**src/rtl/timer_pkg.sv**
```systemverilog
// Shared constants and types for the interval timer bank: clock/tick presets,
// channel mode encoding and the per-channel state type.
package timer_pkg;

  localparam int CLK_HZ_DEFAULT = 50_000_000;
  localparam int TICK_1MS       = 50000;
  localparam int TICK_100MS     = 5_000_000;

  localparam logic MODE_ONESHOT  = 1'b0;
  localparam logic MODE_PERIODIC = 1'b1;

  // CH_IDLE also serves as the "previous enable was low" history
  typedef enum logic [1:0] {
    CH_IDLE = 2'd0,
    CH_RUN  = 2'd1,
    CH_DONE = 2'd2
  } ch_state_e;

endpackage

```
**src/rtl/timer_channel.sv**
```systemverilog
// One timer channel: counts shared base ticks up to a period latched at start,
// pulses time_out on expiry and parks in CH_DONE after a one-shot expiry.
module timer_channel
  import timer_pkg::*;
#(
  parameter int CNT_W = 16
) (
  input  logic             clock,
  input  logic             reset,
  input  logic             enable,
  input  logic             periodic,
  input  logic [CNT_W-1:0] period,
  input  logic             tick,
  output logic             time_out,
  output logic             done,
  output logic [CNT_W-1:0] count
);

  // A zero period would never expire, so it is promoted to one tick
  function automatic logic [CNT_W-1:0] f_load_period(input logic [CNT_W-1:0] p);
    return (p == '0) ? CNT_W'(1) : p;
  endfunction

  ch_state_e        r_state;
  ch_state_e        w_state_nxt;
  logic [CNT_W-1:0] r_period_q;
  logic [CNT_W-1:0] r_count;
  logic             r_mode_q;
  logic             r_time_out;
  logic             w_start;
  logic             w_run_tick;
  logic             w_expire;

  always_ff @(posedge clock or posedge reset) begin
    if (reset) begin
      r_state <= CH_IDLE;
    end else begin
      r_state <= w_state_nxt;
    end
  end

  always_comb begin
    w_state_nxt = r_state;
    if (!enable) begin
      w_state_nxt = CH_IDLE;
    end else begin
      case (r_state)
        CH_IDLE: w_state_nxt = CH_RUN;
        CH_RUN:  if (w_expire && (r_mode_q == MODE_ONESHOT)) w_state_nxt = CH_DONE;
        CH_DONE: w_state_nxt = CH_DONE;
        default: w_state_nxt = CH_IDLE;
      endcase
    end
  end

  always_comb begin
    w_start    = enable && (r_state == CH_IDLE);
    w_run_tick = enable && (r_state == CH_RUN) && tick;
    w_expire   = w_run_tick && (r_count == (r_period_q - CNT_W'(1)));
    done       = (r_state == CH_DONE);
  end

  always_ff @(posedge clock or posedge reset) begin
    if (reset) begin
      r_period_q <= '0;
      r_mode_q   <= MODE_ONESHOT;
      r_count    <= '0;
      r_time_out <= 1'b0;
    end else begin
      r_time_out <= w_expire;
      if (w_start) begin
        r_period_q <= f_load_period(period);
        r_mode_q   <= periodic;
        r_count    <= '0;
      end else if (w_expire) begin
        r_count <= '0;
      end else if (w_run_tick) begin
        r_count <= r_count + CNT_W'(1);
      end else if (!enable || (r_state == CH_DONE)) begin
        r_count <= '0;
      end
    end
  end

  assign time_out = r_time_out;
  assign count    = r_count;

endmodule

```
**src/rtl/interval_timer_bank.sv**
```systemverilog
// Multi-channel interval timer: one shared prescaler produces the base tick,
// and N_CH independent channels count that tick against their own periods.
module interval_timer_bank
  import timer_pkg::*;
#(
  parameter int CLKS_PER_TICK = TICK_1MS,
  parameter int CNT_W         = 16,
  parameter int N_CH          = 2
) (
  input  logic                  clock,
  input  logic                  reset,
  input  logic [N_CH-1:0]       enable,
  input  logic [N_CH-1:0]       periodic,
  input  logic [N_CH*CNT_W-1:0] period,
  output logic                  tick,
  output logic [N_CH-1:0]       time_out,
  output logic [N_CH-1:0]       done,
  output logic [N_CH*CNT_W-1:0] count
);

  localparam int                PCNT_W   = $clog2(CLKS_PER_TICK);
  localparam logic [PCNT_W-1:0] PCNT_MAX = PCNT_W'(CLKS_PER_TICK - 1);

  logic [PCNT_W-1:0] r_pcnt;
  logic              r_tick;
  logic              w_any_en;

  assign w_any_en = |enable;

  // Prescaler idles at zero whenever no channel runs, so a lone start is exact
  always_ff @(posedge clock or posedge reset) begin
    if (reset) begin
      r_pcnt <= '0;
      r_tick <= 1'b0;
    end else if (!w_any_en) begin
      r_pcnt <= '0;
      r_tick <= 1'b0;
    end else if (r_pcnt == PCNT_MAX) begin
      r_pcnt <= '0;
      r_tick <= 1'b1;
    end else begin
      r_pcnt <= r_pcnt + PCNT_W'(1);
      r_tick <= 1'b0;
    end
  end

  assign tick = r_tick;

  for (genvar gi = 0; gi < N_CH; gi++) begin : g_ch
    timer_channel #(
      .CNT_W(CNT_W)
    ) u_ch (
      .clock    (clock),
      .reset    (reset),
      .enable   (enable[gi]),
      .periodic (periodic[gi]),
      .period   (period[gi*CNT_W +: CNT_W]),
      .tick     (r_tick),
      .time_out (time_out[gi]),
      .done     (done[gi]),
      .count    (count[gi*CNT_W +: CNT_W])
    );
  end

endmodule
```
**config.mk**
```make
export PLATFORM = ihp-sg13g2
export DESIGN_NAME = interval_timer_bank
export DESIGN_NICKNAME = d
export VERILOG_FILES = /design/src/rtl/timer_pkg.sv /design/src/rtl/timer_channel.sv /design/src/rtl/interval_timer_bank.sv
export SDC_FILE = /design/constraint.sdc
export NUM_CORES = 1
export LEC_CHECK = 0
export ABC_AREA = 1
export BUFFER_PORTS_ARGS = -buffer_cell sg13g2_buf_2
export CAP_MARGIN = 20
export CELL_PAD_IN_SITES_DETAIL_PLACEMENT = 1
export CELL_PAD_IN_SITES_GLOBAL_PLACEMENT = 2
export CORE_MARGIN = 25
export CORE_UTILIZATION = 30
export CTS_BUF_LIST = sg13g2_buf_8
export DETAILED_ROUTE_END_ITERATION = 10
export MAX_ROUTING_LAYER = Metal4
export PLACE_DENSITY = 0.75
export SLEW_MARGIN = 5
export SYNTH_ARGS = -nofsm -noshare
export SYNTH_HDL_FRONTEND = slang
export SYNTH_SLANG_ARGS = --single-unit
```
**constraint.sdc**
```tcl
create_clock -name clock -period 2.2 [get_ports clock]
set_input_delay 0.44 -clock clock [delete_from_list [all_inputs] [get_ports clock]]
set_output_delay 0.44 -clock clock [all_outputs]
set_load 0.1 [all_outputs]
```
**ihp-sg13g2_excerpts/config.mk**
```make
# Excerpt of ihp-sg13g2/config.mk
# A value set with ?= is a default, which the design's own settings replace.
export DONT_USE_CELLS += \
sg13g2_lgcp_1 \
sg13g2_sighold \
sg13g2_slgcp_1 \
sg13g2_dfrbp_2
export IO_PLACER_V ?= Metal2
export IO_PLACER_H ?= Metal3
export CORE_MARGIN ?= 17.5
export PLACE_DENSITY ?= 0.65
export MIN_ROUTING_LAYER    ?= Metal2
export MAX_ROUTING_LAYER    ?= Metal5
```
**ihp-sg13g2_excerpts/tech.lef**
```lef
# Excerpt of ihp-sg13g2/lef/sg13g2_tech.lef
LAYER Metal2
  TYPE ROUTING ;
  DIRECTION VERTICAL ;
  PITCH 0.48 ;
  WIDTH 0.20 ;
END Metal2
LAYER Metal3
  TYPE ROUTING ;
  DIRECTION HORIZONTAL ;
  PITCH 0.42 ;
  WIDTH 0.20 ;
END Metal3
LAYER Metal4
  TYPE ROUTING ;
  DIRECTION VERTICAL ;
  PITCH 0.48 ;
  WIDTH 0.20 ;
END Metal4
LAYER Metal5
  TYPE ROUTING ;
  DIRECTION HORIZONTAL ;
  PITCH 0.42 ;
  WIDTH 0.20 ;
END Metal5
# Excerpt of ihp-sg13g2/lef/sg13g2_stdcell.lef
SITE CoreSite
  CLASS CORE ;
  SIZE 0.48 BY 3.78 ;
END CoreSite
```
**ihp-sg13g2_excerpts/setRC.tcl**
```tcl
# Excerpt of ihp-sg13g2/setRC.tcl
# Resistance in kohm and capacitance in pF, per um of wire. Final timing uses extracted values instead.
set_layer_rc -layer Metal2 -resistance 2.53519E-03 -capacitance 1.69121E-04
set_layer_rc -layer Metal3 -resistance 1.54329E-03 -capacitance 1.82832E-04
set_layer_rc -layer Metal4 -resistance 6.31424E-04 -capacitance 1.66454E-04
set_layer_rc -layer Metal5 -resistance 6.84051E-04 -capacitance 8.57431E-05
set_wire_rc -signal -resistance 2.07259E-03 -capacitance 1.73072E-04
set_wire_rc -clock -resistance 2.48603E-03 -capacitance 1.44812E-04
```
**ihp-sg13g2_excerpts/cells.lib**
```liberty
/* An excerpt, not the whole library; the values are those that the flow read. Cells: for some kinds
   of gate, the type with the most instances after synthesis of run 1. It also covers part of the
   worst setup path after synthesis of run 1. Some of that path's arcs have their delay table, with
   only the index points near the path's slews and loads. Other cells, attributes and tables are
   omitted. */
/* ihp-sg13g2/lib/sg13g2_stdcell_typ_1p20V_25C.lib */
library (sg13g2_stdcell_typ_1p20V_25C) {
  delay_model : table_lookup;
  capacitive_load_unit (1,pf);
  leakage_power_unit : "1pW";
  time_unit : "1ns";
  voltage_unit : "1V";
  input_threshold_pct_fall : 50;
  input_threshold_pct_rise : 50;
  nom_temperature : 25;
  nom_voltage : 1.2;
  output_threshold_pct_fall : 50;
  output_threshold_pct_rise : 50;
  slew_lower_threshold_pct_fall : 20;
  slew_lower_threshold_pct_rise : 20;
  slew_upper_threshold_pct_fall : 80;
  slew_upper_threshold_pct_rise : 80;
  operating_conditions (sg13g2_stdcell_typ_1p20V_25C) {
    process : 1;
    temperature : 25;
    voltage : 1.2;
  }
  lu_table_template (TIMING_DELAY_7x7ds1) {
    variable_1 : input_net_transition;
    variable_2 : total_output_net_capacitance;
  }
  cell (sg13g2_and2_1) {
    area : 9.072;
    pin (X) {
      direction : "output";
      function : "(A*B)";
      max_capacitance : 0.3;
      timing () {
        related_pin : "A";
        timing_sense : positive_unate;
        timing_type : combinational;
        cell_rise (TIMING_DELAY_7x7ds1) {
          index_1 ("0.0186, 0.0966");
          index_2 ("0.001, 0.0234, 0.039");
          values ( \
            "0.0662975, 0.135082, 0.178785", \
            "0.0984872, 0.168245, 0.211872" \
          );
        }
      }
    }
    pin (A) {
      direction : "input";
      capacitance : 0.00254256;
      rise_capacitance : 0.00254437;
      fall_capacitance : 0.00254074;
    }
    pin (B) {
      direction : "input";
      capacitance : 0.00253612;
      rise_capacitance : 0.0025895;
      fall_capacitance : 0.00248274;
    }
  }
  cell (sg13g2_dfrbpq_1) {
    area : 48.9888;
    cell_leakage_power : 510.516;
    pin (Q) {
      direction : "output";
      function : "IQ";
      max_capacitance : 0.3;
      timing () {
        related_pin : "CLK";
        timing_sense : non_unate;
        timing_type : rising_edge;
        cell_rise (TIMING_DELAY_7x7ds1) {
          index_1 ("0.0186, 0.0966, 0.174");
          index_2 ("0.108, 0.18");
          values ( \
            "0.456284, 0.655461", \
            "0.494267, 0.693571", \
            "0.519756, 0.718981" \
          );
        }
      }
    }
    pin (CLK) {
      direction : "input";
      capacitance : 0.00276968;
      rise_capacitance : 0.00296935;
      fall_capacitance : 0.00253673;
    }
    pin (D) {
      direction : "input";
      capacitance : 0.00141962;
      rise_capacitance : 0.00140953;
      fall_capacitance : 0.00142972;
    }
    pin (RESET_B) {
      direction : "input";
      capacitance : 0.00508666;
      rise_capacitance : 0.00509659;
      fall_capacitance : 0.00507838;
    }
    ff (IQ,IQN) {
      clear : "RESET_B'";
      clocked_on : "CLK";
      next_state : "D";
    }
  }
  cell (sg13g2_inv_1) {
    area : 5.4432;
    cell_leakage_power : 63.0032;
    pin (Y) {
      direction : "output";
      function : "!(A)";
      max_capacitance : 0.3;
    }
    pin (A) {
      direction : "input";
      capacitance : 0.00286745;
      rise_capacitance : 0.0029192;
      fall_capacitance : 0.00281571;
    }
  }
  cell (sg13g2_nand2_1) {
    area : 7.2576;
    cell_leakage_power : 81.2456;
    pin (Y) {
      direction : "output";
      function : "!(A*B)";
      max_capacitance : 0.3;
      timing () {
        related_pin : "A";
        timing_sense : negative_unate;
        timing_type : combinational;
        cell_rise (TIMING_DELAY_7x7ds1) {
          index_1 ("0.0186, 0.0966, 0.174");
          index_2 ("0.001, 0.0234, 0.039");
          values ( \
            "0.022718, 0.0868603, 0.130096", \
            "0.0437056, 0.129513, 0.174291", \
            "0.0541793, 0.163308, 0.213434" \
          );
        }
      }
    }
    pin (A) {
      direction : "input";
      capacitance : 0.00288593;
      rise_capacitance : 0.00292764;
      fall_capacitance : 0.00284422;
    }
    pin (B) {
      direction : "input";
      capacitance : 0.00297812;
      rise_capacitance : 0.00309603;
      fall_capacitance : 0.0028602;
    }
  }
  cell (sg13g2_nor2_1) {
    area : 7.2576;
    cell_leakage_power : 82.9235;
    pin (Y) {
      direction : "output";
      function : "!(A+B)";
      max_capacitance : 0.3;
      timing () {
        related_pin : "B";
        timing_sense : negative_unate;
        timing_type : combinational;
        cell_rise (TIMING_DELAY_7x7ds1) {
          index_1 ("0.0966, 0.174, 0.3294");
          index_2 ("0.001, 0.0234");
          values ( \
            "0.0583183, 0.203188", \
            "0.0706742, 0.236449", \
            "0.0875366, 0.294866" \
          );
        }
      }
    }
    pin (A) {
      direction : "input";
      capacitance : 0.00304068;
      rise_capacitance : 0.00301218;
      fall_capacitance : 0.00306918;
    }
    pin (B) {
      direction : "input";
      capacitance : 0.00291906;
      rise_capacitance : 0.00299277;
      fall_capacitance : 0.00284534;
    }
  }
  cell (sg13g2_nor2b_1) {
    area : 9.072;
    pin (Y) {
      direction : "output";
      function : "!(A+!B_N)";
      max_capacitance : 0.3;
      timing () {
        related_pin : "A";
        timing_sense : negative_unate;
        timing_type : combinational;
        cell_rise (TIMING_DELAY_7x7ds1) {
          index_1 ("0.0186, 0.0966, 0.174");
          index_2 ("0.001, 0.0234, 0.039");
          values ( \
            "0.035322, 0.168088, 0.258256", \
            "0.0582541, 0.20336, 0.293643", \
            "0.0706163, 0.236802, 0.328509" \
          );
        }
      }
    }
    pin (A) {
      direction : "input";
      capacitance : 0.00292348;
      rise_capacitance : 0.00299738;
      fall_capacitance : 0.00284958;
    }
    pin (B_N) {
      direction : "input";
      capacitance : 0.00226593;
      rise_capacitance : 0.00229613;
      fall_capacitance : 0.00223574;
    }
  }
  cell (sg13g2_xnor2_1) {
    area : 14.5152;
    cell_leakage_power : 194.767;
    pin (Y) {
      direction : "output";
      function : "!(A^B)";
      max_capacitance : 0.3;
      timing () {
        related_pin : "B";
        timing_sense : non_unate;
        timing_type : combinational;
        cell_rise (TIMING_DELAY_7x7ds1) {
          index_1 ("0.0186, 0.0966");
          index_2 ("0.001, 0.0234, 0.039");
          values ( \
            "0.04714, 0.18021, 0.270233", \
            "0.0754391, 0.216223, 0.306536" \
          );
        }
      }
    }
    pin (A) {
      direction : "input";
      capacitance : 0.00562179;
      rise_capacitance : 0.00565498;
      fall_capacitance : 0.0055886;
    }
    pin (B) {
      direction : "input";
      capacitance : 0.00508831;
      rise_capacitance : 0.00510961;
      fall_capacitance : 0.00506701;
    }
  }
}
```
The excerpt's cells in the synthesized netlist of run 1
Instances and area: nand2_1 (number 162, total area 1175.7 sq um); dfrbpq_1 (number 89, total area 4360.0 sq um); nor2_1 (number 70, total area 508.0 sq um); inv_1 (number 68, total area 370.1 sq um); xnor2_1 (number 51, total area 740.3 sq um); nor2b_1 (number 13, total area 117.9 sq um); and2_1 (number 1, total area 9.1 sq um); types not in the excerpt (19) (number 182, total area 1870.5 sq um); all cells (number 636, total area 9151.7 sq um).

Slew, load and delay along the worst setup path after synthesis of run 1
OpenSTA, ideal clock, no wires.

Path kind: reg2reg. Clock arrival at the launching flip-flop: 0.0000 ns.

Arcs: dfrbpq_1 (pins CLK to Q, edges rise to rise, input slew 0.0000 ns, fanout 6, load 0.1174 pF, cell delay 0.4733 ns); nand2_1 (pins B to Y, edges rise to fall, input slew 0.4802 ns, fanout 2, load 0.0079 pF, cell delay 0.1603 ns); nor2_1 (pins B to Y, edges fall to rise, input slew 0.1269 ns, fanout 2, load 0.0080 pF, cell delay 0.1112 ns); nand2_1 (pins A to Y, edges rise to fall, input slew 0.1008 ns, fanout 2, load 0.0079 pF, cell delay 0.0888 ns); nor2b_1 (pins A to Y, edges fall to rise, input slew 0.1090 ns, fanout 2, load 0.0080 pF, cell delay 0.1069 ns); nand2_1 (pins A to Y, edges rise to fall, input slew 0.0982 ns, fanout 2, load 0.0079 pF, cell delay 0.0881 ns); nor2b_1 (pins A to Y, edges fall to rise, input slew 0.1090 ns, fanout 2, load 0.0080 pF, cell delay 0.1069 ns); nand2_1 (pins A to Y, edges rise to fall, input slew 0.0982 ns, fanout 2, load 0.0079 pF, cell delay 0.0881 ns); nor2b_1 (pins A to Y, edges fall to rise, input slew 0.1090 ns, fanout 2, load 0.0080 pF, cell delay 0.1069 ns); nand2_1 (pins A to Y, edges rise to fall, input slew 0.0982 ns, fanout 2, load 0.0079 pF, cell delay 0.0881 ns); nor2b_1 (pins A to Y, edges fall to rise, input slew 0.1090 ns, fanout 2, load 0.0076 pF, cell delay 0.1043 ns); and2_1 (pins A to X, edges rise to rise, input slew 0.0954 ns, fanout 2, load 0.0081 pF, cell delay 0.1202 ns); nand2_1 (pins A to Y, edges rise to fall, input slew 0.0564 ns, fanout 2, load 0.0079 pF, cell delay 0.0730 ns); nor2b_1 (pins A to Y, edges fall to rise, input slew 0.1132 ns, fanout 2, load 0.0080 pF, cell delay 0.1079 ns); nand2_1 (pins A to Y, edges rise to fall, input slew 0.0989 ns, fanout 1, load 0.0051 pF, cell delay 0.0739 ns); xnor2_1 (pins B to Y, edges fall to rise, input slew 0.0939 ns, fanout 1, load 0.0031 pF, cell delay 0.0876 ns); nand3_1 (pins C to Y, edges rise to fall, input slew 0.1072 ns, fanout 1, load 0.0028 pF, cell delay 0.0969 ns); nand2_1 (pins A to Y, edges fall to rise, input slew 0.0624 ns, fanout 1, load 0.0014 pF, cell delay 0.0359 ns).

Data arrival time: 2.1185 ns. Required time: 2.0802 ns. Setup slack: -0.0382 ns.

==> impl_metrics.env, run 1 <==
export IMPL_hold_viol_final=0
export IMPL_grt_util_all_layers_pct=7.494
export IMPL_holdPathStages=1
export IMPL_ir_worst_vdd_mv=5.644
export IMPL_crit_top_cell="nand2_1"
export IMPL_synth_comb_area_leader="simple AND/OR/NAND/NOR gates"
export IMPL_synthCells=636
export IMPL_initial_core_util_pct=30.96
export IMPL_power_density_nw_per_um2=446.7
export IMPL_placementRows=45
export IMPL_p_clk_share_pct=20.8
export IMPL_die_h_um=224.7
export IMPL_stdcell_count=779
export IMPL_synth_xor_area_share_pct=9.358
export IMPL_synth_area_leaders="dfrbpq_1 48%, nand2_1 13%, xnor2_1 8.1%, nor2_1 5.6%, nand3_1 5.2%"
export IMPL_diodes=0
export IMPL_drt_pass1_iterations=4
export IMPL_wl_per_cell_um=26.16
export IMPL_gr_total_overflow=0
export IMPL_p_sw_share_pct=24.09
export IMPL_fin_nets=812
export IMPL_hold_path_class="flip-flop to flip-flop"
export IMPL_crit_chain="nor2_2 -> nand4_1 -> buf_2 -> nor3_2 -> buf_1 -> nand4_1 -> nand2_1 -> nand2_1 -> xnor2_1 -> nor2b_2 -> nand3_1 -> nor2b_2 -> nand2_2 -> buf_4 -> nand3_1 -> nand2_1"
export IMPL_layout_min_cycle_time_ps=1988
export IMPL_yosysWarnings=1
export IMPL_pwr_share_comb_pct=20.4
export IMPL_end_kind="flip-flop"
export IMPL_holdCritStartpoint="r_pcnt[0]"
export IMPL_final_area_um2=10630
export IMPL_core_um2=29560
export IMPL_ys_ff_latch=89
export IMPL_worstPathRequired_ps=2310
export IMPL_netlist_area_um2=9152
export IMPL_drv_fanout=1
export IMPL_clock_fmax_ghz=0.5031
export IMPL_synth_mux_area_share_pct=1.408
export IMPL_yosys_area_top_type="dfrbpq_1"
export IMPL_dp_cells=744
export IMPL_grt_pass1_vias=4775
export IMPL_p_sw_mw=1.144
export IMPL_p_int_mw=3.604
export IMPL_synthSimpleGateAreaFrac_pct=31.70
export IMPL_io_pins=75
export IMPL_clock_path_buffers=2
export IMPL_die_w_um=224.7
export IMPL_dp_hpwl_um=16820
export IMPL_slew_viol_final=0
export IMPL_drt_metal2_wl_um=11310
export IMPL_ys_seq_area_share_pct=47.64
export IMPL_holdPathEnd="r_pcnt[0]"
export IMPL_violations="fanout limit"
export IMPL_synth_ff_type="dfrbpq_1"
export IMPL_regToRegEndpoint="g_ch[1].u_ch.count[0]"
export IMPL_syn_nets=674
export IMPL_seqPwrFrac_pct=58.8
export IMPL_setup_viol=0
export IMPL_critPathKind="flip-flop to flip-flop"
export IMPL_r2r_start="g_ch[1].u_ch.r_period_q[1]"
export IMPL_total_power_mw=4.749
export IMPL_htreeDepth=4
export IMPL_reg2reg_depth=16
export IMPL_synth_compound_gate_area_share_pct=3.726
export IMPL_grt_max_degree=17
export IMPL_portBuffers=74
export IMPL_dpl_instance_area_um2=10060
export IMPL_cp_max_fo=8
export IMPL_cp_data_arrival_time_ps=2100
export IMPL_cts_inserted_buffers=17
export IMPL_synth_top_area_share_pct=47.64
export IMPL_syn_to_final_growth_pct=16.18
export IMPL_vias_per_cell=5.659
export IMPL_p_leak_nw=1148
export IMPL_drt_iter0_markers=141
export IMPL_drv_cap=0
export IMPL_die_area_um2=50470
export IMPL_cp_slowest_cell="dfrbpq_1"
export IMPL_drc=0
export IMPL_cts_num_sinks=89
export IMPL_antenna_found_initial=0
export IMPL_cts_root_buf="buf_8"
export IMPL_fin_skew_ps=4.661
export IMPL_startpoint_type="flip-flop"
export IMPL_slew_limit_headroom_pct=85.21
export IMPL_routed_via_count=4408
export IMPL_cts_tree="built"
export IMPL_status="complete, but fails checks"
export IMPL_tightest_slew_ps=370.7
export IMPL_tap_cells=0
export IMPL_holdBufCountCts=0
export IMPL_path_clk_slew_ps=30
export IMPL_synth_distinct_cells=26
export IMPL_gp_congestion=0.6638
export IMPL_drt_antenna_violating_nets=0
export IMPL_timing_final_crit_share_pct=90.34
export IMPL_clock_latency_ps=230
export IMPL_drive_above_1_share_pct=16.82
export IMPL_finalWirelength_um=20380
export IMPL_wl_metal4_um=105
export IMPL_wl_metal3_um=8964
export IMPL_r2r_slack_ps=210
export IMPL_syn_area_per_cell_um2=14.39
export IMPL_cpPeakStageDelay_ps=200
export IMPL_grt_pass1_wl_um=31570
## layout make-up
class,count,area [um^2]
timing repair buffer,139,1185
clock buffer,17,401.0
sequential,89,4360
inverter,68,370.1
clock inverter,7,38.10
multi-input combinational,459,4278
fill,2222,18920
## timing repair
item / in CTS / in global routing
endpoints found under the setup margin: 0 / 29
setup buffers: 0 / 11
gates resized for setup: 0 / 11
## synth_stat cells, types with 2 or more instances
master and n:
nand4_1 11, nor4_1 8, nor3_2 5, inv_1 68, a21oi_1 32, buf_1 15, dfrbpq_1 89, buf_4 2
xor2_1 8, mux2_1 6, xnor2_1 51, buf_8 2, nand2_1 162, nand2b_1 2, nor3_1 22, nor2b_2 2
nor2_2 3, nor2_1 70, a22oi_1 3, nor2b_1 13, nand3_1 52, o21ai_1 2, nand2_2 5
## worst max path at each step
stage	from	to	depth (start not counted)
2_1_floorplan	reset	g_ch[0].u_ch.count[0]	1
3_3_place_gp	enable[1]	g_ch[1].u_ch.count[0]	19
3_5_place_dp	enable[1]	g_ch[1].u_ch.count[0]	19
4_1_cts	enable[1]	g_ch[1].u_ch.count[0]	19
5_1_grt	g_ch[0].u_ch.r_period_q[1]	g_ch[0].u_ch.count[2]	19
6_report	g_ch[1].u_ch.r_period_q[1]	g_ch[1].u_ch.count[0]	16
## sequential cells by signal (all words and copies together), names as in the netlist
signal / count
g_ch.u_ch.count: 32
g_ch.u_ch.r_mode_q: 2
g_ch.u_ch.r_period_q: 32
tick: 1
g_ch.u_ch.time_out: 2
r_pcnt: 16
g_ch.u_ch.r_state: 4
## worst max-delay path: cells and delay by family (launching register included)
kind	cells	cell delay, ps
buf+inv	3	360
xor+xnor	1	90
simple gates	12	1210
flops	1	200
## placed cells by master, fill, tap and decap left out
cell / synthesis / final
nor3_1: 22 / 21
nand2_2: 5 / 8
nand2b_1: 2 / 2
buf_1: 15 / 54
buf_4: 2 / 4
nand4_1: 11 / 11
dfrbpq_1: 89 / 89
buf_8: 2 / 17
xnor2_1: 51 / 51
nor3_2: 5 / 6
a21oi_1: 32 / 32
nor2b_2: 2 / 6
xor2_1: 8 / 8
o21ai_1: 2 / 2
nand2_1: 162 / 159
nor2_2: 3 / 8
nor4_1: 8 / 8
a22oi_1: 3 / 3
nor2b_1: 13 / 9
and2_1: 1 / 1
mux2_1: 6 / 6
buf_2: 1 / 81
nor2_1: 70 / 65
nand3_1: 52 / 52
inv_1: 68 / 75
mux2_2: 1 / 1
## metrics by stage
| stage | hold WS, ps | setup TNS [ps] | setup slack [ps] | utilization (%) |
|---|---|---|---|---|
| after floorplan | 246.3 | 0 | 8.573 | - |
| after global placement | 256.3 | -703.6 | -73.25 | 34.03 |
| after detailed placement | 262.3 | -1732 | -157.1 | 34.03 |
| after CTS | 271.1 | 0 | 94.10 | 35.52 |
| after global routing | 290.0 | -157.6 | -27.82 | 35.97 |
| final | 270.5 | 0 | 212.4 | 35.97 |
## power by group through the flow
| stage | logic [mW] | registers (mW) | clock network [mW] |
|---|---|---|---|
| 4_1_cts | 0.976 | 2.80 | 1.02 |
| 3_5_place_dp | 0.970 | 2.82 | 0 |
| 5_1_grt | 1.10 | 2.82 | 1.09 |
| 3_3_place_gp | 0.944 | 2.81 | 0 |
| 2_1_floorplan | 0.722 | 2.78 | 0 |
| 6_report | 0.968 | 2.79 | 0.987 |
## cells by family (layout without fill, tap and decap cells)
group / count (synthesis) / in the layout
compound gates: 37 / 37
flops: 89 / 89
mux: 7 / 7
xor+xnor: 59 / 59
buf+inv: 88 / 231
simple gates: 356 / 356
## per-layer routing
metal / vias to the layer above / share of wire (%) / GRT usage [%]
Metal2: 2015 / 55 / 13.44
Metal5: - / 0 / -
Metal4: 0 / 0.52 / 0
Metal3: 22 / 44 / 8.710
Metal1: 2371 / - / -
(Power assumes the default switching activity.)
==> run 2, diff against run 1 <==
Settings changed: CELL_PAD_IN_SITES_DETAIL_PLACEMENT 1 to unset, CELL_PAD_IN_SITES_GLOBAL_PLACEMENT 2 to unset, CTS_CLUSTER_DIAMETER set to 30, PLACE_DENSITY 0.75 to 0.53.
==> run 2 against run 1 <==
  * The run still ends with fanout limit unresolved
  * Global-route usage is 0.92 points lower
  * Largest cell class unchanged
  * Clock skew is 1.6 ps higher
  * Non-clock buffer count is 10 lower
  * Hold slack better by 3.9 ps
  * Highest routed layer unchanged
  * Sequential power hardly changed
  * Utilization is 0.42 points lower
  * Largest power group unchanged
==> impl_metrics.env, run 2 (synthesized netlist as in run 1, its figures left out) <==
export IMPL_drv_cap=0
export IMPL_fill_cells=1965
export IMPL_drv_fanout=1
export IMPL_gp_congestion=0.6190
export IMPL_end_kind="flip-flop"
export IMPL_drive_above_1_share_pct=15.47
export IMPL_holdBufCountCts=0
export IMPL_final_util_pct=35.56
export IMPL_clock_latency_ps=230
export IMPL_portBuffers=74
export IMPL_dp_hpwl_um=14270
export IMPL_initial_core_util_pct=30.96
export IMPL_post_place_ws_ps=-18.98
export IMPL_grt_util_all_layers_pct=6.575
export IMPL_clock_path_buffers=2
export IMPL_cts_num_sinks=89
export IMPL_timing_final_crit_share_pct=89.22
export IMPL_cp_max_fo=7
export IMPL_routed_via_count=4174
export IMPL_vias_per_cell=5.428
export IMPL_tap_cells=0
export IMPL_die_w_um=224.7
export IMPL_ir_worst_vdd_mv=6.504
export IMPL_hold_viol_final=0
export IMPL_hold_path_class="flip-flop to flip-flop"
export IMPL_core_um2=29560
export IMPL_die_area_um2=50470
export IMPL_fin_skew_ps=6.256
export IMPL_layout_min_cycle_time_ps=1963
export IMPL_critPathKind="flip-flop to flip-flop"
export IMPL_tightest_slew_ps=429.4
export IMPL_cts_root_buf="buf_8"
export IMPL_slew_viol_final=0
export IMPL_layout_commonest_cell="nand2_1"
export IMPL_worstPathRequired_ps=2310
export IMPL_io_pins=75
export IMPL_stdcell_count=769
export IMPL_diodes=0
export IMPL_die_h_um=224.7
export IMPL_gr_total_overflow=0
export IMPL_placementRows=45
export IMPL_r2r_start="g_ch[0].u_ch.r_period_q[1]"
export IMPL_grt_pass1_wl_um=27580
export IMPL_cp_data_arrival_time_ps=2080
export IMPL_slew_limit_headroom_pct=82.88
export IMPL_cp_startpoint="g_ch[0].u_ch.r_period_q[1]"
export IMPL_fin_nets=802
export IMPL_dp_cells=743
export IMPL_drt_iter0_markers=156
export IMPL_grt_max_degree=17
export IMPL_rsz0062_at_grt="yes"
export IMPL_grt_pass1_vias=4376
export IMPL_layout_setup_ws_ps=237.2
export IMPL_clock_fmax_ghz=0.5095
export IMPL_drc=0
export IMPL_antenna_found_initial=0
export IMPL_setup_viol=0
export IMPL_power_density_nw_per_um2=448.5
export IMPL_drt_pass1_iterations=4
export IMPL_startpoint_type="flip-flop"
export IMPL_p_leak_nw=1228
export IMPL_path_clk_slew_ps=30
export IMPL_syn_to_final_growth_pct=14.83
export IMPL_wl_per_cell_um=23.02
export IMPL_status="complete, but fails checks"
export IMPL_htreeDepth=4
export IMPL_violations="fanout limit"
export IMPL_cts_tree="built"
export IMPL_drt_antenna_violating_nets=0
export IMPL_layout_common_cells="160 x nand2_1, 89 x dfrbpq_1, 79 x buf_2, 75 x inv_1, 67 x nor2_1"
export IMPL_cts_inserted_buffers=17
export IMPL_holdCritStartpoint="r_pcnt[0]"
export IMPL_finalWirelength_um=17700
==> run 2: changes by cell type in the layout (fill, tap and decap cells not counted) <==
cell / before / now
nor2b_1: 9 / 13
buf_4: 4 / 1
nor2_2: 8 / 6
buf_1: 54 / 49
nand2_2: 8 / 7
nor2_1: 65 / 67
nand2_1: 159 / 160
buf_2: 81 / 79
nor2b_2: 6 / 2
==> run 2: through the flow <==
stage	cell area [um^2]	hold WS, ps	power [mW]	setup TNS [ps]
floorplan	9159	246.3	3.503	0
global placement	10030	264.0	3.748	-140.7
detailed placement	10030	268.9	3.744	-64.81
CTS	10470	278.8	4.753	0
global route	10510	311.0	4.959	-7.118
finish	10510	274.4	4.713	0
==> run 2: repair_timing <==
| action | 4_1_cts | 5_1_grt |
|---|---|---|
| resized for setup | 0 | 4 |
| setup buffers | 0 | 2 |
| setup endpoints to repair | 0 | 20 |
==> run 2: worst max-delay path, stage by stage (launching register included) <==
cell and delay (ps):
dfrbpq_1 210, nor2_1 120, nand3_1 160, nor3_2 120, nand3_1 120, nor3_1 150
nand3_1 170, nand2_1 70, nand2_1 50, nand2_1 40, nand3_1 80, nor2b_1 100
nand3_1 110, buf_4 100, buf_1 140, nand3_1 60, nand2_1 60
==> run 2: path summary, 6_finish.rpt <==
path / end / slack [ps] / cells after the start
max: g_ch[0].u_ch.count[10] / 240 / 16
min: r_pcnt[0] / 270 / 1
max reg2reg: g_ch[0].u_ch.count[10] / 240 / 16
min reg2reg: r_pcnt[0] / 270 / 1
max in group asynchronous: g_ch[0].u_ch.count[9] / 1110 / 4
min in group asynchronous: g_ch[0].u_ch.count[15] / 560 / 2
==> run 2: power breakdown <==
part           switching (mW)  internal [mW]
clock network           0.424          0.572
registers               0.140           2.64
logic                   0.550          0.381
total                    1.11           3.60
==> run 2: routing by layer <==
layer / share of wire [%] / wire length, um / up-vias / track usage (%)
Metal5: 0 / 0 / - / -
Metal4: 0.84 / 149 / 0 / 0
Metal3: 48 / 8432 / 18 / 8.314
Metal2: 52 / 9120 / 1807 / 10.94
Metal1: - / - / 2349 / -
==> run 2: cell type report <==
type,count,area [um^2],area share (%)
multi-input cells,459,4253,40.47
repair buffers,129,1087,10.34
flip-flops and latches,89,4360,41.49
clock buffers,17,401.0,3.816
clock inverters,7,38.10,0.3626
inverters,68,370.1,3.522
==> run 3, diff against run 2 <==
Settings changed: PLACE_DENSITY 0.53 to 0.46.
==> run 3 against run 2 <==
  * The flow still finishes with violations (fanout limit)
  * Sequential share of layout area grew 0.21 points
  * Critical path depth unchanged
  * First-iteration DRC count up 2.6%
  * Via count increased by 1.0%
  * Clock-buffer cell count did not move
  * Flip-flop and latch count unchanged
  * Worst setup slack better by 18 ps
  * Cell count down 0.91%
  * Global-route usage grew 0.30 points
  * Critical path type unchanged
  * Largest power group unchanged
==> impl_metrics.env, run 3 (synthesized netlist as in run 1, its figures left out) <==
export IMPL_status="complete, but fails checks"
export IMPL_violations="fanout limit"
export IMPL_rsz0062_at_grt="no"
export IMPL_grt_pass1_wl_um=28780
export IMPL_dp_hpwl_um=14720
export IMPL_layout_commonest_cell="nand2_1"
export IMPL_ir_worst_vdd_mv=7.834
export IMPL_die_area_um2=50470
export IMPL_hold_viol_final=0
export IMPL_cp_startpoint="g_ch[1].u_ch.r_period_q[1]"
export IMPL_htreeDepth=4
export IMPL_layout_common_cells="159 x nand2_1, 88 x dfrbpq_1, 77 x buf_2, 75 x inv_1, 68 x nor2_1"
export IMPL_end_kind="flip-flop"
export IMPL_grt_pass1_vias=4522
export IMPL_holdCritStartpoint="r_pcnt[0]"
export IMPL_placementRows=45
export IMPL_fin_skew_ps=6.127
export IMPL_syn_to_final_growth_pct=14.29
export IMPL_drc=0
export IMPL_timing_final_crit_share_pct=88.41
export IMPL_routed_via_count=4217
export IMPL_slew_limit_headroom_pct=84.74
export IMPL_drv_cap=0
export IMPL_drt_iter0_markers=160
export IMPL_drive_above_1_share_pct=15.62
export IMPL_drt_metal2_wl_um=9356
export IMPL_cts_inserted_buffers=17
export IMPL_wl_metal3_um=8561
export IMPL_tap_cells=0
export IMPL_portBuffers=74
export IMPL_startpoint_type="flip-flop"
export IMPL_slew_viol_final=0
export IMPL_clock_fmax_ghz=0.5141
export IMPL_diodes=0
export IMPL_p_leak_nw=1229
export IMPL_hold_path_class="flip-flop to flip-flop"
export IMPL_setup_viol=0
export IMPL_path_clk_slew_ps=30
export IMPL_initial_core_util_pct=30.96
export IMPL_drt_pass1_iterations=4
export IMPL_fill_cells=1969
export IMPL_wl_per_cell_um=23.71
export IMPL_gr_total_overflow=0
export IMPL_cts_tree="built"
export IMPL_wl_metal4_um=147
export IMPL_finalWirelength_um=18070
export IMPL_die_h_um=224.7
export IMPL_critPathKind="flip-flop to flip-flop"
export IMPL_cp_data_arrival_time_ps=2060
export IMPL_io_pins=75
export IMPL_clock_latency_ps=240
export IMPL_worstPathRequired_ps=2310
export IMPL_cts_root_buf="buf_8"
export IMPL_layout_min_cycle_time_ps=1945
export IMPL_cp_max_fo=8
export IMPL_grt_util_all_layers_pct=6.871
export IMPL_grt_max_degree=17
export IMPL_vias_per_cell=5.534
export IMPL_r2r_start="g_ch[1].u_ch.r_period_q[1]"
export IMPL_drv_fanout=1
export IMPL_fin_nets=795
export IMPL_core_um2=29560
export IMPL_drt_antenna_violating_nets=0
export IMPL_power_density_nw_per_um2=450.3
export IMPL_die_w_um=224.7
export IMPL_total_power_mw=4.710
export IMPL_tightest_slew_ps=382.7
export IMPL_antenna_found_initial=0
export IMPL_clock_path_buffers=2
export IMPL_whs_ps=267.9
export IMPL_holdBufCountCts=0
export IMPL_gp_congestion=0.6648
export IMPL_cts_num_sinks=89
## run 3: final timing paths
path / cells past startpoint / end / slack, ps
hold / removal: 1 / r_pcnt[0] / 270
setup / recovery: 16 / g_ch[1].u_ch.count[5] / 260
max in group asynchronous: 4 / g_ch[1].u_ch.time_out / 1080
setup reg to reg: 16 / g_ch[1].u_ch.count[5] / 260
hold reg to reg: 1 / r_pcnt[0] / 270
min in group asynchronous: 2 / g_ch[0].u_ch.count[12] / 570
## run 3: repair_timing
action | 4_1_cts | 5_1_grt
setup buffers | 0 | 2
gates resized for setup | 0 | 5
endpoints found under the setup margin | 0 | 12
## run 3: critical path: stages (launching register included)
cell,delay [ps]
dfrbpq_1,200
nor2_2,100
nand4_1,110
buf_2,110
nor3_2,80
nand3_1,130
nor3_2,140
nand3_1,230
nand2_2,80
nand2_2,50
nand2_1,40
nand3_1,100
nor2b_2,80
nand2_2,100
buf_2,150
nand3_1,50
nand2_1,60
## run 3: area by class of cell
class                      count  area, um^2  area share (%)
multi-input combinational    459        4249           40.62
clock buffer                  17       401.0           3.833
sequential                    89        4362           41.70
clock inverter                 7       38.10          0.3643
timing repair buffer         122        1040           9.939
inverter                      68       370.1           3.539
## run 3: where the power goes
group / internal [mW] / switching [mW]
logic: 0.373 / 0.549
registers: 2.64 / 0.141
clock network: 0.572 / 0.430
## run 3: metal layers
layer	up-vias	track usage, %	share of wire [%]
Metal5	-	-	0
Metal4	0	0	0.81
Metal3	33	8.502	47
Metal2	1844	11.66	52
Metal1	2340	-	-
## run 3: through the flow
stage                     setup TNS, ps  instances  cell area [um^2]  setup slack, ps  utilization (%)
after floorplan                       0        636              9159            8.573                -
after global placement                0        736              9988            15.33            33.79
after detailed placement         -7.971        736              9988           -7.971            33.79
after CTS                             0        760             10430            161.2            35.28
after global routing                  0        762             10460           0.9654            35.39
final                                 0        762             10460            255.0            35.39
